**src/rtl/uart_boot_loader.sv**
```systemverilog
// uart_boot_loader
//   Receives a program image over an 8N1 UART line (LSB first, idle high) and
//   writes it word by word into instruction memory. The MIPS core is held in
//   reset until the whole image has been written.
//   Image format (big-endian): 16-bit word count N, then N 32-bit words,
//   most significant byte first.
//
// Parameters
//   CLKS_PER_BIT  clk cycles per UART bit (>= 4)
//   ADDR_W        instruction-memory word-address width (<= 16)
//
// Ports
//   clk         system clock
//   rst         asynchronous active-high reset
//   rx          UART serial input
//   imem_we     one-cycle instruction-memory write strobe
//   imem_addr   word address of the write
//   imem_wdata  word to write
//   cpu_rst     reset to the MIPS core, high while loading
//   boot_done   level, image fully loaded
//   frame_err   one-cycle pulse when a stop bit samples 0
module uart_boot_loader #(
  parameter int CLKS_PER_BIT = 434,
  parameter int ADDR_W       = 10
) (
  input  logic              clk,
  input  logic              rst,
  input  logic              rx,
  output logic              imem_we,
  output logic [ADDR_W-1:0] imem_addr,
  output logic [31:0]       imem_wdata,
  output logic              cpu_rst,
  output logic              boot_done,
  output logic              frame_err
);

  localparam int CW = $clog2(CLKS_PER_BIT);
  localparam logic [CW-1:0] HALF = CW'(CLKS_PER_BIT / 2);
  localparam logic [CW-1:0] LAST = CW'(CLKS_PER_BIT - 1);

  // ---------------------------------------------------------------- rx sync
  logic rx_meta, rxs;

  always_ff @(posedge clk or posedge rst) begin
    if (rst) begin
      rx_meta <= 1'b1;
      rxs     <= 1'b1;
    end else begin
      rx_meta <= rx;
      rxs     <= rx_meta;
    end
  end

  // ---------------------------------------------------------------- RX FSM
  typedef enum logic [1:0] {RX_IDLE, RX_START, RX_DATA, RX_STOP} rx_state_t;

  rx_state_t       rx_st, rx_st_n;
  logic [CW-1:0]   cnt, cnt_n;
  logic [2:0]      bit_i, bit_i_n;
  logic [7:0]      rx_sh, rx_sh_n;
  logic            byte_valid;
  logic            stop_bad;

  always_comb begin
    rx_st_n    = rx_st;
    cnt_n      = cnt;
    bit_i_n    = bit_i;
    rx_sh_n    = rx_sh;
    byte_valid = 1'b0;
    stop_bad   = 1'b0;
    case (rx_st)
      RX_IDLE: begin
        if (!rxs) begin
          rx_st_n = RX_START;
          cnt_n   = '0;
        end
      end
      RX_START: begin
        if (cnt == HALF) begin
          if (rxs) begin
            rx_st_n = RX_IDLE;
          end else begin
            rx_st_n = RX_DATA;
            cnt_n   = '0;
            bit_i_n = '0;
          end
        end else begin
          cnt_n = cnt + 1'b1;
        end
      end
      RX_DATA: begin
        if (cnt == LAST) begin
          cnt_n   = '0;
          rx_sh_n = {rxs, rx_sh[7:1]};
          bit_i_n = bit_i + 1'b1;
          if (bit_i == 3'd7) rx_st_n = RX_STOP;
        end else begin
          cnt_n = cnt + 1'b1;
        end
      end
      RX_STOP: begin
        if (cnt == LAST) begin
          // Straight back to idle on the sample so a start bit that follows
          // immediately is not missed.
          byte_valid = rxs;
          stop_bad   = !rxs;
          rx_st_n    = RX_IDLE;
        end else begin
          cnt_n = cnt + 1'b1;
        end
      end
      default: rx_st_n = RX_IDLE;
    endcase
  end

  always_ff @(posedge clk or posedge rst) begin
    if (rst) begin
      rx_st     <= RX_IDLE;
      cnt       <= '0;
      bit_i     <= '0;
      rx_sh     <= '0;
      frame_err <= 1'b0;
    end else begin
      rx_st     <= rx_st_n;
      cnt       <= cnt_n;
      bit_i     <= bit_i_n;
      rx_sh     <= rx_sh_n;
      frame_err <= stop_bad;
    end
  end

  // ---------------------------------------------------------------- loader
  typedef enum logic [1:0] {LEN_HI, LEN_LO, WORD, DONE} ld_state_t;

  ld_state_t          ld_st, ld_st_n;
  logic [15:0]        len, len_n;
  logic [15:0]        wcnt, wcnt_n;
  logic [1:0]         bidx, bidx_n;
  logic [31:0]        asm_r, asm_n;
  logic               we_n;
  logic [ADDR_W-1:0]  addr_n;
  logic [31:0]        wdata_n;
  logic [31:0]        word_nxt;
  logic [15:0]        len_nxt;
  logic [15:0]        wcnt_inc;

  assign word_nxt = {asm_r[23:0], rx_sh};
  assign len_nxt  = {len[15:8], rx_sh};
  assign wcnt_inc = wcnt + 16'd1;

  always_comb begin
    ld_st_n = ld_st;
    len_n   = len;
    wcnt_n  = wcnt;
    bidx_n  = bidx;
    asm_n   = asm_r;
    we_n    = 1'b0;
    addr_n  = imem_addr;
    wdata_n = imem_wdata;
    if (byte_valid) begin
      case (ld_st)
        LEN_HI: begin
          len_n   = {rx_sh, 8'h00};
          ld_st_n = LEN_LO;
        end
        LEN_LO: begin
          len_n   = len_nxt;
          wcnt_n  = '0;
          bidx_n  = '0;
          ld_st_n = (len_nxt == 16'd0) ? DONE : WORD;
        end
        WORD: begin
          asm_n = word_nxt;
          if (bidx == 2'd3) begin
            we_n    = 1'b1;
            wdata_n = word_nxt;
            addr_n  = wcnt[ADDR_W-1:0];
            wcnt_n  = wcnt_inc;
            bidx_n  = '0;
            if (wcnt_inc == len) ld_st_n = DONE;
          end else begin
            bidx_n = bidx + 1'b1;
          end
        end
        default: ;
      endcase
    end
  end

  always_ff @(posedge clk or posedge rst) begin
    if (rst) begin
      ld_st      <= LEN_HI;
      len        <= '0;
      wcnt       <= '0;
      bidx       <= '0;
      asm_r      <= '0;
      imem_we    <= 1'b0;
      imem_addr  <= '0;
      imem_wdata <= '0;
      cpu_rst    <= 1'b1;
      boot_done  <= 1'b0;
    end else begin
      ld_st      <= ld_st_n;
      len        <= len_n;
      wcnt       <= wcnt_n;
      bidx       <= bidx_n;
      asm_r      <= asm_n;
      imem_we    <= we_n;
      imem_addr  <= addr_n;
      imem_wdata <= wdata_n;
      // Follows the loader state one cycle late so release lands on the
      // cycle after the final write strobe.
      cpu_rst    <= (ld_st != DONE);
      boot_done  <= (ld_st == DONE);
    end
  end

endmodule

```
**config.mk**
```make
export PLATFORM = ihp-sg13g2
export DESIGN_NAME = uart_boot_loader
export DESIGN_NICKNAME = d
export VERILOG_FILES = /design/src/rtl/uart_boot_loader.sv
export SDC_FILE = /design/constraint.sdc
export NUM_CORES = 1
export LEC_CHECK = 0
export BUFFER_PORTS_ARGS = -buffer_cell sg13g2_buf_2
export CORE_MARGIN = 24
export CORE_UTILIZATION = 30
export CTS_CLUSTER_DIAMETER = 80
export CTS_CLUSTER_SIZE = 4
export DETAILED_ROUTE_END_ITERATION = 12
export PLACE_DENSITY = 0.58
export RECOVER_POWER = 25
export SLEW_MARGIN = 25
export SYNTH_ARGS = -nofsm -noshare
export SYNTH_HDL_FRONTEND = slang
export SYNTH_SLANG_ARGS = --single-unit
```
**constraint.sdc**
```tcl
create_clock -name clk -period 4.5 [get_ports clk]
set_input_delay 0.675 -clock clk [delete_from_list [all_inputs] [get_ports clk]]
set_output_delay 0.675 -clock clk [all_outputs]
set_load 0.03 [all_outputs]
```
# Word-level counts from Yosys, hierarchy flattened
# Cells that the tools add are included.
dict set report word_totals {
  reg_bits 130
  input_bits 3
  output_inout_bits 46
}
dict set report op_classes {
  addsub 4
  eq_ne 21
  muxes 32
  bitwise 1
  reduce_logical 18
}
# op n
set ops {}
lappend ops {{$pmux 16 s2} 2}
lappend ops {{$mux 9} 4}
lappend ops {{$pmux 9 s4} 1}
lappend ops {{$ne 2x2->1 const B} 10}
lappend ops {{$mux 2} 9}
lappend ops {{$add 16x1->16 const B} 1}
lappend ops {{$eq 16x16->1} 1}
lappend ops {{$logic_not 16->1} 1}
lappend ops {{$mux 16} 1}
lappend ops {{$eq 2x2->1 const B} 5}
lappend ops {{$add 9x1->9 const B} 1}
lappend ops {{$eq 9x8->1 const B} 1}
lappend ops {{$eq 9x9->1 const B} 1}
lappend ops {{$mux 3} 3}
lappend ops {{$reduce_and 3->1} 3}
lappend ops {{$mux 1} 8}
lappend ops {{$pmux 2 s4} 1}
lappend ops {{$reduce_and 2->1} 4}
lappend ops {{$reduce_and 4->1} 2}
lappend ops {{$pmux 2 s3} 1}
lappend ops {{$pmux 3 s2} 1}
lappend ops {{$reduce_bool 2->1} 3}
lappend ops {{$reduce_and 5->1} 1}
lappend ops {{$eq 2x1->1 const B} 2}
lappend ops {{8 further kinds} 9}

# Longest topological paths before layout
# Gate-level depths: netlist of run 1.
dict set report logic_depth {
  word_depth 5
  depth_mapped 10
}

# Worst setup path after synthesis of run 1
# Ideal clock, no wire load.
dict set report synth_timing {
  kind {register -> register}
  startpoint {register wcnt[1]}
  endpoint {register ld_st[0]}
  setup_time_ps 129
  arrival_time_ps 1155
  slack_ps 3216
  path_stages_with_launch 10
  path_buffers 3
  period_less_slack_ps 1284
  cell_sequence {dfrbpq_1 > buf_4 > and3_1 > buf_4 > and4_1 > buf_4 > nand4_1 > o21ai_1 > nand4_1 > o21ai_1}
}
dict set report synth_via {
  elab_chain_len 4
}
# item line
set synth_lines {}
lappend synth_lines {{start: declaration} 137} ;# logic [15:0] wcnt, wcnt_n;
lappend synth_lines {{start signal: assignment} 205} ;# wcnt <= wcnt_n;
lappend synth_lines {{$add 16x1->16} 149} ;# assign wcnt_inc = wcnt + 16'd1;
lappend synth_lines {{$eq 16x16->1} 180} ;# if (wcnt_inc == len) ld_st_n = DONE;
lappend synth_lines {{$ne 2x2->1 (no source line)} n/a}
lappend synth_lines {{$reduce_and 4->1 (no source line)} n/a}
lappend synth_lines {{end signal: assignment} 203} ;# ld_st <= ld_st_n;
lappend synth_lines {{end: declaration} 135} ;# ld_state_t ld_st, ld_st_n;
# No other way between the ends.
# A chain may end at the register's enable or synchronous reset.

# Final worst setup path of run 1
dict set report layout_timing {
  startpoint {register cnt[4]}
  endpoint {register imem_wdata[15]}
}
dict set report layout_via {
  elab_chain_len 4
}
# item line
set layout_lines {}
lappend layout_lines {{start: declaration} 58} ;# logic [CW-1:0] cnt, cnt_n;
lappend layout_lines {{start signal: assignment} 125} ;# cnt <= cnt_n;
lappend layout_lines {{$eq 9x9->1} 102} ;# if (cnt == LAST) begin
lappend layout_lines {{$mux 1} 102}
lappend layout_lines {{$mux 1} 71} ;# case (rx_st)
lappend layout_lines {{$reduce_and 3->1 (no source line)} n/a}
lappend layout_lines {{end signal: assignment} 210} ;# imem_wdata <= wdata_n;
lappend layout_lines {{end: declaration} 31} ;# output logic [31:0] imem_wdata,
# No other way between the ends.

==> flow_summary_export.csv, run 1 <==
group,metric,value,unit
worst_setup_path,start_kind,"flip-flop",
drt,drt_iter0_markers,166,
worst_setup_path,worstSetupPathType,"flip-flop to flip-flop",
yosys,ys_seq_elements,130,
place,gp_congestion,0.4605,
drt,ant_nets,0,
clocking,cts_sinks,130,
place,port_buffers,48,
floorplan,pin_count,49,
place,hpwl,14.36,mm
worst_setup_path,path_common_cell,"buf_1",
grt,grt_overflow,0,
place,dp_slack,2442,ps
cells_and_area,layout-drive-gt1-share,14.25,%
cells_and_area,utilization,35.09,%
power_and_ir_drop,p_leak,1616,nW
cells_and_area,final_net_count,705,
yosys,synthesis.nets,605,
grt,grt_first_pass_wirelength,31.29,mm
clocking,cts_resized,0,
yosys,synth_area,11590,um2
floorplan,taps,0,
drt,via_per_inst,6.319,
sta,fin_crit,1996,ps
clocking,cts_tree,"built",
grt,antenna_found_initial,0,
sta,worst_slack,2504,ps
sta,final_max_slew_viol_count,0,
drt,route.detailed.drc,0,
cells_and_area,instances_no_fill,702,
yosys,synth_comb_area_leader,"simple AND/OR/NAND/NOR gates",
grt,grt_usage,4.545,%
floorplan,die_h,244.6,um
run,maxCapViolCount,0,
cells_and_area,nFillCells,2396,
sta,finalHoldViolations,0,
clocking,clk_latency,380,ps
sta,fin_tns_setup,0,ps
floorplan,rows,51,
yosys,yosys.area_share.simple,13.48,%
worst_setup_path,slowest_delay,580,ps
yosys,syn_area_per_cell,19.25,um2
grt,grt_max_degree,17,
clocking,post-cts-setup-buffers,0,
sta,relSlewSlack,73.80,%
cells_and_area,antennaDiodeCount,0,
yosys,yosys-mux-area-fraction,11.90,%
sta,drv_fanout,1,
sta,min_period_over_period,44.35,%
cells_and_area,regArea,6369,um2
floorplan,dieWidth,244.6,um
min_path,hp-class,"flip-flop to flip-flop",
sta,rsz0062_at_grt,"no",
clocking,clk_path_buf_depth,3,
worst_setup_path,crit_chain,"nand3b_1 -> nor4_1 -> nand4_1 -> buf_1 -> buf_1 -> mux2_1",
drt,drt_pass1_iterations,4,
drt,num_vias,4436,
clocking,root_buffer,"buf_8",
power_and_ir_drop,max-vdd-ir-drop,5.569,mV
worst_setup_path,endpoint_kind,"flip-flop",
drt,drt-wirelength-per-cell,28.20,um
drt,wl,19.80,mm
cells_and_area,multi_input_area,4369,um2
power_and_ir_drop,power,3.159,mW
sta,holdWs,190.5,ps
clocking,cts.clk_slew.worst_paths,30,ps
floorplan,coreArea,37850,um2
outcome,violations,"fanout limit",
worst_setup_path,worstPathMaxFanout,8,
floorplan,start_util,30.62,%
place,place_inst,651,
worst_setup_path,cpMaxStageDelayCell,"nand4_1",
cells_and_area,final_area,13280,um2
yosys,yosysSeqAreaShare,54.95,%
place,placed_area,11780,um2
power_and_ir_drop,p_per_area,237.9,nW/um2
worst_setup_path,critical_path_arrival,2240,ps
grt,grt_pass1_vias,4676,
cells_and_area,areaGrowthSynthToFinish,14.59,%
yosys,synth_compound_area_share,10.03,%
floorplan,die-area,59810,um2
sta,skew,28.71,ps
yosys,ys.warnings.count,1,
sta,setup_violations,0,
worst_setup_path,cp.required,4750,ps
clocking,h-tree-depth,5,
sta,max_freq,0.5011,GHz
clocking,numCtsBuffers,49,
yosys,synth_cells,602,
outcome,status,"finished with violations",
sta,max_slew.worst_pin.slew,656.8,ps
yosys,yosysUniqueCellTypes,33,
yosys,synth_xor_area_share,2.379,%
clocking,ctsHoldBuffers,0,
[cells in the final DEF (no fill, tap or decap), types with 13 or more instances in the layout]
cell type  count
nor2_1        14
buf_16        16
buf_8         33
o21ai_1       72
xor2_1        13
nand4_1       13
inv_1         28
nand2_1       47
buf_1         61
nand2b_1      16
dfrbpq_1     130
nand3_1       27
mux2_1        76
buf_2         47
a21oi_1       26
[routing by layer]
layer	up-vias	GRT usage (%)	wire length [um]
Metal1	2380	-	-
Metal2	2007	10.76	10430
Metal3	49	7.723	9169
Metal4	0	0	194
Metal5	-	0	0
[cell usage after synthesis]
| master | instances | area, um2 |
|---|---|---|
| inv_1 | 26 | 141.5 |
| a221oi_1 | 7 | 101.6 |
| nand2_1 | 47 | 341.1 |
| nand2b_1 | 16 | 145.2 |
| and2_1 | 12 | 108.9 |
| inv_8 | 1 | 18.14 |
| buf_2 | 7 | 63.50 |
| or2_1 | 5 | 45.36 |
| o21ai_1 | 72 | 653.2 |
| buf_4 | 13 | 188.7 |
| xnor2_1 | 6 | 87.09 |
| nor4_1 | 6 | 65.32 |
| nor4_2 | 1 | 21.77 |
| nand4_1 | 13 | 141.5 |
| nor2b_1 | 6 | 54.43 |
| nor2_1 | 14 | 101.6 |
| a21oi_1 | 26 | 235.9 |
| nor3_1 | 8 | 72.58 |
| a22oi_1 | 3 | 32.55 |
| buf_1 | 30 | 217.7 |
| nand2b_2 | 1 | 14.52 |
| or3_1 | 1 | 12.70 |
| nor2_2 | 2 | 21.77 |
| a21o_1 | 11 | 139.7 |
| or4_1 | 1 | 14.52 |
| nand3_1 | 27 | 244.9 |
| xor2_1 | 13 | 188.7 |
| and3_1 | 6 | 76.20 |
| dfrbpq_1 | 130 | 6369 |
| mux2_1 | 76 | 1379 |
| buf_8 | 9 | 212.3 |
| nand3b_1 | 4 | 50.80 |
| and4_1 | 2 | 29.03 |
[report_power, final]
part,internal [mW],switching (mW),total (mW)
sequential,1.60,0.0236,1.62
clock,1.05,0.420,1.47
combinational,0.0304,0.0316,0.0621
total,2.68,0.475,3.16
[final timing paths]
check                         from              to  slack [ps]  cells past startpoint
setup / recovery            cnt[4]  imem_wdata[15]        2500                      6
hold / removal             rx_meta             rxs         190                      0
setup reg to reg            cnt[4]  imem_wdata[15]        2500                      6
hold reg to reg            rx_meta             rxs         190                      0
max in group asynchronous      rst   imem_wdata[7]        2850                      7
min in group asynchronous      rst          cnt[4]         600                      2
[critical path: cells and delay by family, from the launching register on]
kind	cells	cell delay [ps]
buffers and inverters	2	530
DFF	1	220
muxes	1	180
and+or+nand+nor	3	920
[cells by family after synthesis]
kind of cell              after synthesis
xor gates and xnor gates               19
AOI/OAI and AO/OA                     119
buffers and inverters                  86
DFF                                   130
and+or+nand+nor                       172
muxes                                  76
[flip-flops by register name, summed over array words and instances (netlist names)]
signal and flops:
imem_we 1, asm_r 24, boot_done 1, imem_addr 10
len 16, cpu_rst 1, wcnt 16, rx_st 2
bidx 2, bit_i 3, frame_err 1, rxs 1
cnt 9, imem_wdata 32, rx_sh 8, rx_meta 1
ld_st 2
[cell type report]
type | count | share of cell area [%]
sequential | 130 | 47.95
clock buffer | 49 | 11.33
inverter | 27 | 1.202
timing repair buffer | 108 | 6.544
clock inverter | 2 | 0.08197
multi-input combinational | 386 | 32.90
Power figures use the tool's default switching activity.
==> run 2, diff against run 1 <==
Settings changed: PLACE_DENSITY 0.58 to 0.6.
Clock period 4.5 ns to 1.8 ns, I/O delays scaled along.
==> run 2 against run 1 <==
Compared with the run above:
- the run still ends with fanout limit unresolved
- first-iteration DRC count shrank 13%
- clock-buffer cell count unchanged
- non-clock buffer count up 9
- utilization is 0.25 points higher
- setup slack got worse by 2300 ps
- sequential power rose to 2.5 times the previous value
- final cell count rose by 1.3%
- routed wire length increased by 0.56%
- combinational power grew to 2.6 times the previous value
- sequential share of layout area down 0.34 points
- critical path type unchanged
- largest cell class unchanged
- largest power group unchanged
==> flow_summary_export.csv, run 2 (synthesized netlist as in run 1, its figures left out) <==
group,metric,value,unit
outcome,status,"finished with violations",
outcome,violations,"fanout limit",
floorplan,pin_count,49,
clocking,clk_latency,370,ps
worst_setup_path,cp.required,2050,ps
drt,num_vias,4525,
drt,via_per_inst,6.364,
place,dp_slack,197.2,ps
sta,finalHoldViolations,0,
sta,setup_violations,0,
worst_setup_path,worstSetupPathType,"flip-flop to flip-flop",
clocking,post-cts-setup-buffers,0,
floorplan,dieWidth,244.6,um
sta,rsz0062_at_grt,"no",
grt,grt_overflow,0,
drt,drt_iter0_markers,145,
clocking,cts.clk_slew.worst_paths,30,ps
place,port_buffers,48,
clocking,clk_path_buf_depth,3,
worst_setup_path,rr_startpoint,"cnt[4]",
clocking,numCtsBuffers,49,
min_path,min_path_cells,0,
drt,drt-wirelength-per-cell,28.00,um
power_and_ir_drop,max-vdd-ir-drop,6.359,mV
floorplan,coreArea,37850,um2
grt,grt_pass1_vias,4714,
cells_and_area,largest-register,"imem_wdata",
floorplan,start_util,30.62,%
drt,ant_nets,0,
clocking,cts_resized,0,
sta,drv_fanout,1,
sta,fin_crit,1570,ps
sta,holdWs,191.8,ps
cells_and_area,reg_top3,"imem_wdata x32, asm_r x24",
clocking,root_buffer,"buf_8",
cells_and_area,layout_commonest_cell,"dfrbpq_1",
power_and_ir_drop,p_leak,1617,nW
floorplan,taps,0,
run,maxCapViolCount,0,
cells_and_area,final_net_count,714,
place,hpwl,14.53,mm
floorplan,die_h,244.6,um
drt,drt_pass1_iterations,4,
sta,max_freq,0.6368,GHz
place,gp_congestion,0.4634,
sta,max_slew.worst_pin.slew,330.9,ps
cells_and_area,layout-drive-gt1-share,14.91,%
min_path,min_to,"rxs",
cells_and_area,nFillCells,2362,
grt,grt_usage,4.579,%
sta,min_period_over_period,87.25,%
clocking,h-tree-depth,5,
floorplan,rows,51,
sta,skew,9.889,ps
worst_setup_path,endpoint_kind,"flip-flop",
worst_setup_path,start_kind,"flip-flop",
min_path,hp-class,"flip-flop to flip-flop",
grt,grt_first_pass_wirelength,31.53,mm
sta,fin_tns_setup,0,ps
sta,relSlewSlack,86.80,%
clocking,cts_tree,"built",
grt,grt_max_degree,17,
floorplan,die-area,59810,um2
drt,wl,19.91,mm
sta,final_max_slew_viol_count,0,
cells_and_area,areaGrowthSynthToFinish,15.40,%
worst_setup_path,r2r_cells,6,
cells_and_area,largest_register_ff_count,32,
worst_setup_path,rr_endpoint,"asm_r[0]",
worst_setup_path,critical_path_arrival,1820,ps
cells_and_area,mostFrequentLayoutCells,"130 x dfrbpq_1, 76 x mux2_1, 72 x o21ai_1",
grt,antenna_found_initial,0,
clocking,cts_sinks,130,
power_and_ir_drop,p_per_area,591.7,nW/um2
worst_setup_path,rrSetupSlack,230,ps
cells_and_area,antennaDiodeCount,0,
min_path,hp-start,"rx_meta",
drt,route.detailed.drc,0,
power_and_ir_drop,power,7.915,mW
worst_setup_path,worstPathMaxFanout,7,
sta,worst_slack,229.5,ps
[run 2: cell count changes in the layout (fill, tap and decap cells not counted), sizes merged]
cell and change:
buf +8, dlygate4sd3 +1
[run 2: final cells by class]
class                   count  area (um2)  share of cell area (%)
multi-input cells         386        4380                   32.75
repair buffers            117       952.6                   7.122
inverters                  27       159.7                   1.194
flip-flops and latches    130        6369                   47.61
clock buffers              49        1504                   11.25
clock inverters             2       10.89                 0.08139
[run 2: how the worst max path moves through the flow]
stage / depth (start not counted) / slack, ps / from / endpoint
final: 6 / 230 / cnt[4] / asm_r[0]
after global routing: 6 / 60 / cnt[0] / asm_r[0]
after CTS: 6 / 190 / cnt[4] / asm_r[0]
after detailed placement: 6 / 200 / cnt[4] / asm_r[0]
after global placement: 6 / 240 / cnt[4] / asm_r[14]
after floorplan: 1 / 180 / rst / asm_r[0]
[run 2: power breakdown]
part,switching [mW],internal (mW),total [mW]
registers,0.0544,4.00,4.05
clock network,1.07,2.63,3.70
logic,0.0836,0.0777,0.161
total,1.21,6.71,7.91
[run 2: what timing repair did]
item                                   CTS  global route
hold buffers                             1             0
endpoints found under the hold margin    1             0
setup endpoints to repair                0             0
[run 2: layer usage]
| metal | up-vias | routed length, um | global-route usage, % |
|---|---|---|---|
| Metal1 | 2410 | - | - |
| Metal2 | 2076 | 10440 | 10.78 |
| Metal3 | 39 | 9278 | 7.821 |
| Metal4 | 0 | 191 | 0 |
| Metal5 | - | 0 | 0 |
[run 2: through the flow]
step / util (%) / cell area [um2] / instances
2_1_floorplan: - / 11590 / 602
3_3_place_gp: 31.31 / 11850 / 659
3_5_place_dp: 31.31 / 11850 / 659
4_1_cts: 35.35 / 13380 / 711
5_1_grt: 35.34 / 13380 / 711
6_report: 35.34 / 13380 / 711
[run 2: critical path, cell delays in order, from the launching register on]
cell and delay, ps:
dfrbpq_1 210, nand3b_1 140, nor4_2 260, buf_1 180
nand3_1 300, buf_1 210, mux2_1 160
==> run 3, diff against run 2 <==
Settings changed: PLACE_DENSITY 0.6 to 0.5, SETUP_SLACK_MARGIN set to 0.15.
==> run 3 against run 2 <==
Compared with the run above:
- the flow still finishes with violations (fanout limit)
- register-to-register slack gained 40 ps
- first-iteration DRC count is 42% higher
- die area is the same
- worst hold slack better by 0.81 ps
- critical endpoint is now cnt[4]
- largest power group unchanged
==> flow_summary_export.csv, run 3 (synthesized netlist as in run 1, its figures left out) <==
group,metric,value,unit
worst_setup_path,rr_startpoint,"cnt[0]",
min_path,min_path_cells,0,
floorplan,pin_count,49,
sta,drv_fanout,1,
clocking,cts_sinks,130,
worst_setup_path,path_common_cell,"buf_1",
sta,final_max_slew_viol_count,0,
min_path,hp-start,"rx_meta",
cells_and_area,antennaDiodeCount,0,
worst_setup_path,crit_chain,"nand2b_1 -> nor4_2 -> buf_1 -> buf_2 -> buf_1 -> and2_1 -> nor3_1 -> o21ai_1 -> nand3_1",
worst_setup_path,endpoint_kind,"flip-flop",
worst_setup_path,cpMaxStageDelayCell,"dfrbpq_1",
drt,drt-wirelength-per-cell,29.77,um
worst_setup_path,slowest_delay,220,ps
floorplan,taps,0,
sta,relSlewSlack,84.66,%
floorplan,rows,51,
clocking,numCtsBuffers,49,
cells_and_area,layout-drive-gt1-share,15.18,%
grt,grt_overflow,0,
run,maxCapViolCount,0,
clocking,h-tree-depth,5,
grt,grt_pass1_vias,4847,
drt,drt_pass1_iterations,5,
sta,rsz0062_at_grt,"no",
power_and_ir_drop,max-vdd-ir-drop,13.97,mV
worst_setup_path,start_kind,"flip-flop",
cells_and_area,reg_top3,"imem_wdata x32, asm_r x24",
drt,drt_iter0_markers,206,
cells_and_area,final_net_count,721,
floorplan,start_util,30.62,%
sta,max_freq,0.6547,GHz
cells_and_area,layout_commonest_cell,"dfrbpq_1",
worst_setup_path,worstPathMaxFanout,8,
cells_and_area,largest_register_ff_count,32,
floorplan,dieWidth,244.6,um
clocking,clk_path_buf_depth,3,
clocking,cts_tree,"built",
drt,route.detailed.drc,0,
drt,via_per_inst,6.581,
drt,dr_wl_metal3,9.967,mm
clocking,cts.clk_slew.worst_paths,30,ps
worst_setup_path,r2r_cells,9,
min_path,hp-class,"flip-flop to flip-flop",
drt,num_vias,4725,
sta,fin_crit,1527,ps
drt,wl_metal2,10.87,mm
power_and_ir_drop,p_per_area,589.6,nW/um2
floorplan,die_h,244.6,um
sta,worst_slack,272.6,ps
sta,skew,19.75,ps
worst_setup_path,rrSetupSlack,270,ps
outcome,violations,"fanout limit",
sta,max_slew.worst_pin.slew,384.5,ps
floorplan,coreArea,37850,um2
cells_and_area,areaGrowthSynthToFinish,15.94,%
cells_and_area,mostFrequentLayoutCells,"130 x dfrbpq_1, 76 x mux2_1, 72 x o21ai_1",
grt,grt_max_degree,17,
drt,wl,21.37,mm
clocking,clk_latency,370,ps
sta,min_period_over_period,84.85,%
worst_setup_path,rr_endpoint,"cnt[4]",
outcome,status,"finished with violations",
worst_setup_path,worstSetupPathType,"flip-flop to flip-flop",
min_path,min_to,"rxs",
drt,metal4_length,539,um
place,port_buffers,48,
drt,ant_nets,0,
floorplan,die-area,59810,um2
worst_setup_path,critical_path_arrival,1760,ps
grt,grt_usage,4.825,%
worst_setup_path,cp.required,2030,ps
place,hpwl,15.72,mm
grt,antenna_found_initial,0,
place,gp_congestion,0.4677,
sta,finalHoldViolations,0,
sta,fin_tns_setup,0,ps
grt,grt_first_pass_wirelength,33.12,mm
clocking,root_buffer,"buf_8",
cells_and_area,largest-register,"imem_wdata",
power_and_ir_drop,p_leak,1614,nW
sta,setup_violations,0,
place,dp_slack,191.4,ps
-- run 3: final cells by class --
class,count,area (um2)
Multi-Input combinational cell,386,4380
Timing Repair Buffer,124,1014
Sequential cell,130,6369
Inverter,27,159.7
Fill cell,2381,24410
Clock inverter,2,10.89
Clock buffer,49,1504
-- run 3: timing repair --
item / in CTS / in global routing
setup endpoints to repair: 0 / 45
setup buffers: 0 / 3
resized for setup: 0 / 4
hold buffers: 1 / 0
endpoints found under the hold margin: 1 / 0
-- run 3: per-stage QoR --
step           std cells  power, mW  hold slack [ps]  utilization (%)  cell area [um2]
6_report             718      7.923            192.6            35.51            13440
5_1_grt              718      8.161            201.0            35.51            13440
4_1_cts              715      7.969            154.0            35.42            13410
3_5_place_dp         663      4.250            184.2            31.38            11880
3_3_place_gp         663      4.238            185.0            31.38            11880
2_1_floorplan        602      4.221            183.6                -            11590
-- run 3: worst max-delay path: cells and delay by family, from the launching register on --
kind / cells / cell delay [ps]
buffers and inverters: 3 / 370
AOI/OAI and AO/OA: 1 / 110
and+or+nand+nor: 5 / 690
DFF: 1 / 220
-- run 3: worst max path at each step --
stage	startpoint	to	slack, ps	cells past startpoint
after floorplan	rst	asm_r[0]	180	1
after CTS	cnt[4]	imem_wdata[8]	190	6
after global routing	cnt[0]	len[5]	160	8
after detailed placement	cnt[2]	imem_addr[8]	190	7
final	cnt[0]	cnt[4]	270	9
after global placement	cnt[2]	imem_wdata[8]	240	6
-- run 3: where the power goes --
group	internal [mW]	switching (mW)
clock	2.63	1.06
sequential	4.00	0.0621
combinational	0.0792	0.0880
total	6.71	1.21
-- run 3: routing by layer --
metal | share of wire (%) | GRT usage (%)
Metal5 | 0 | 0
Metal4 | 2.5 | 0.1833
Metal3 | 47 | 7.977
Metal2 | 51 | 11.52
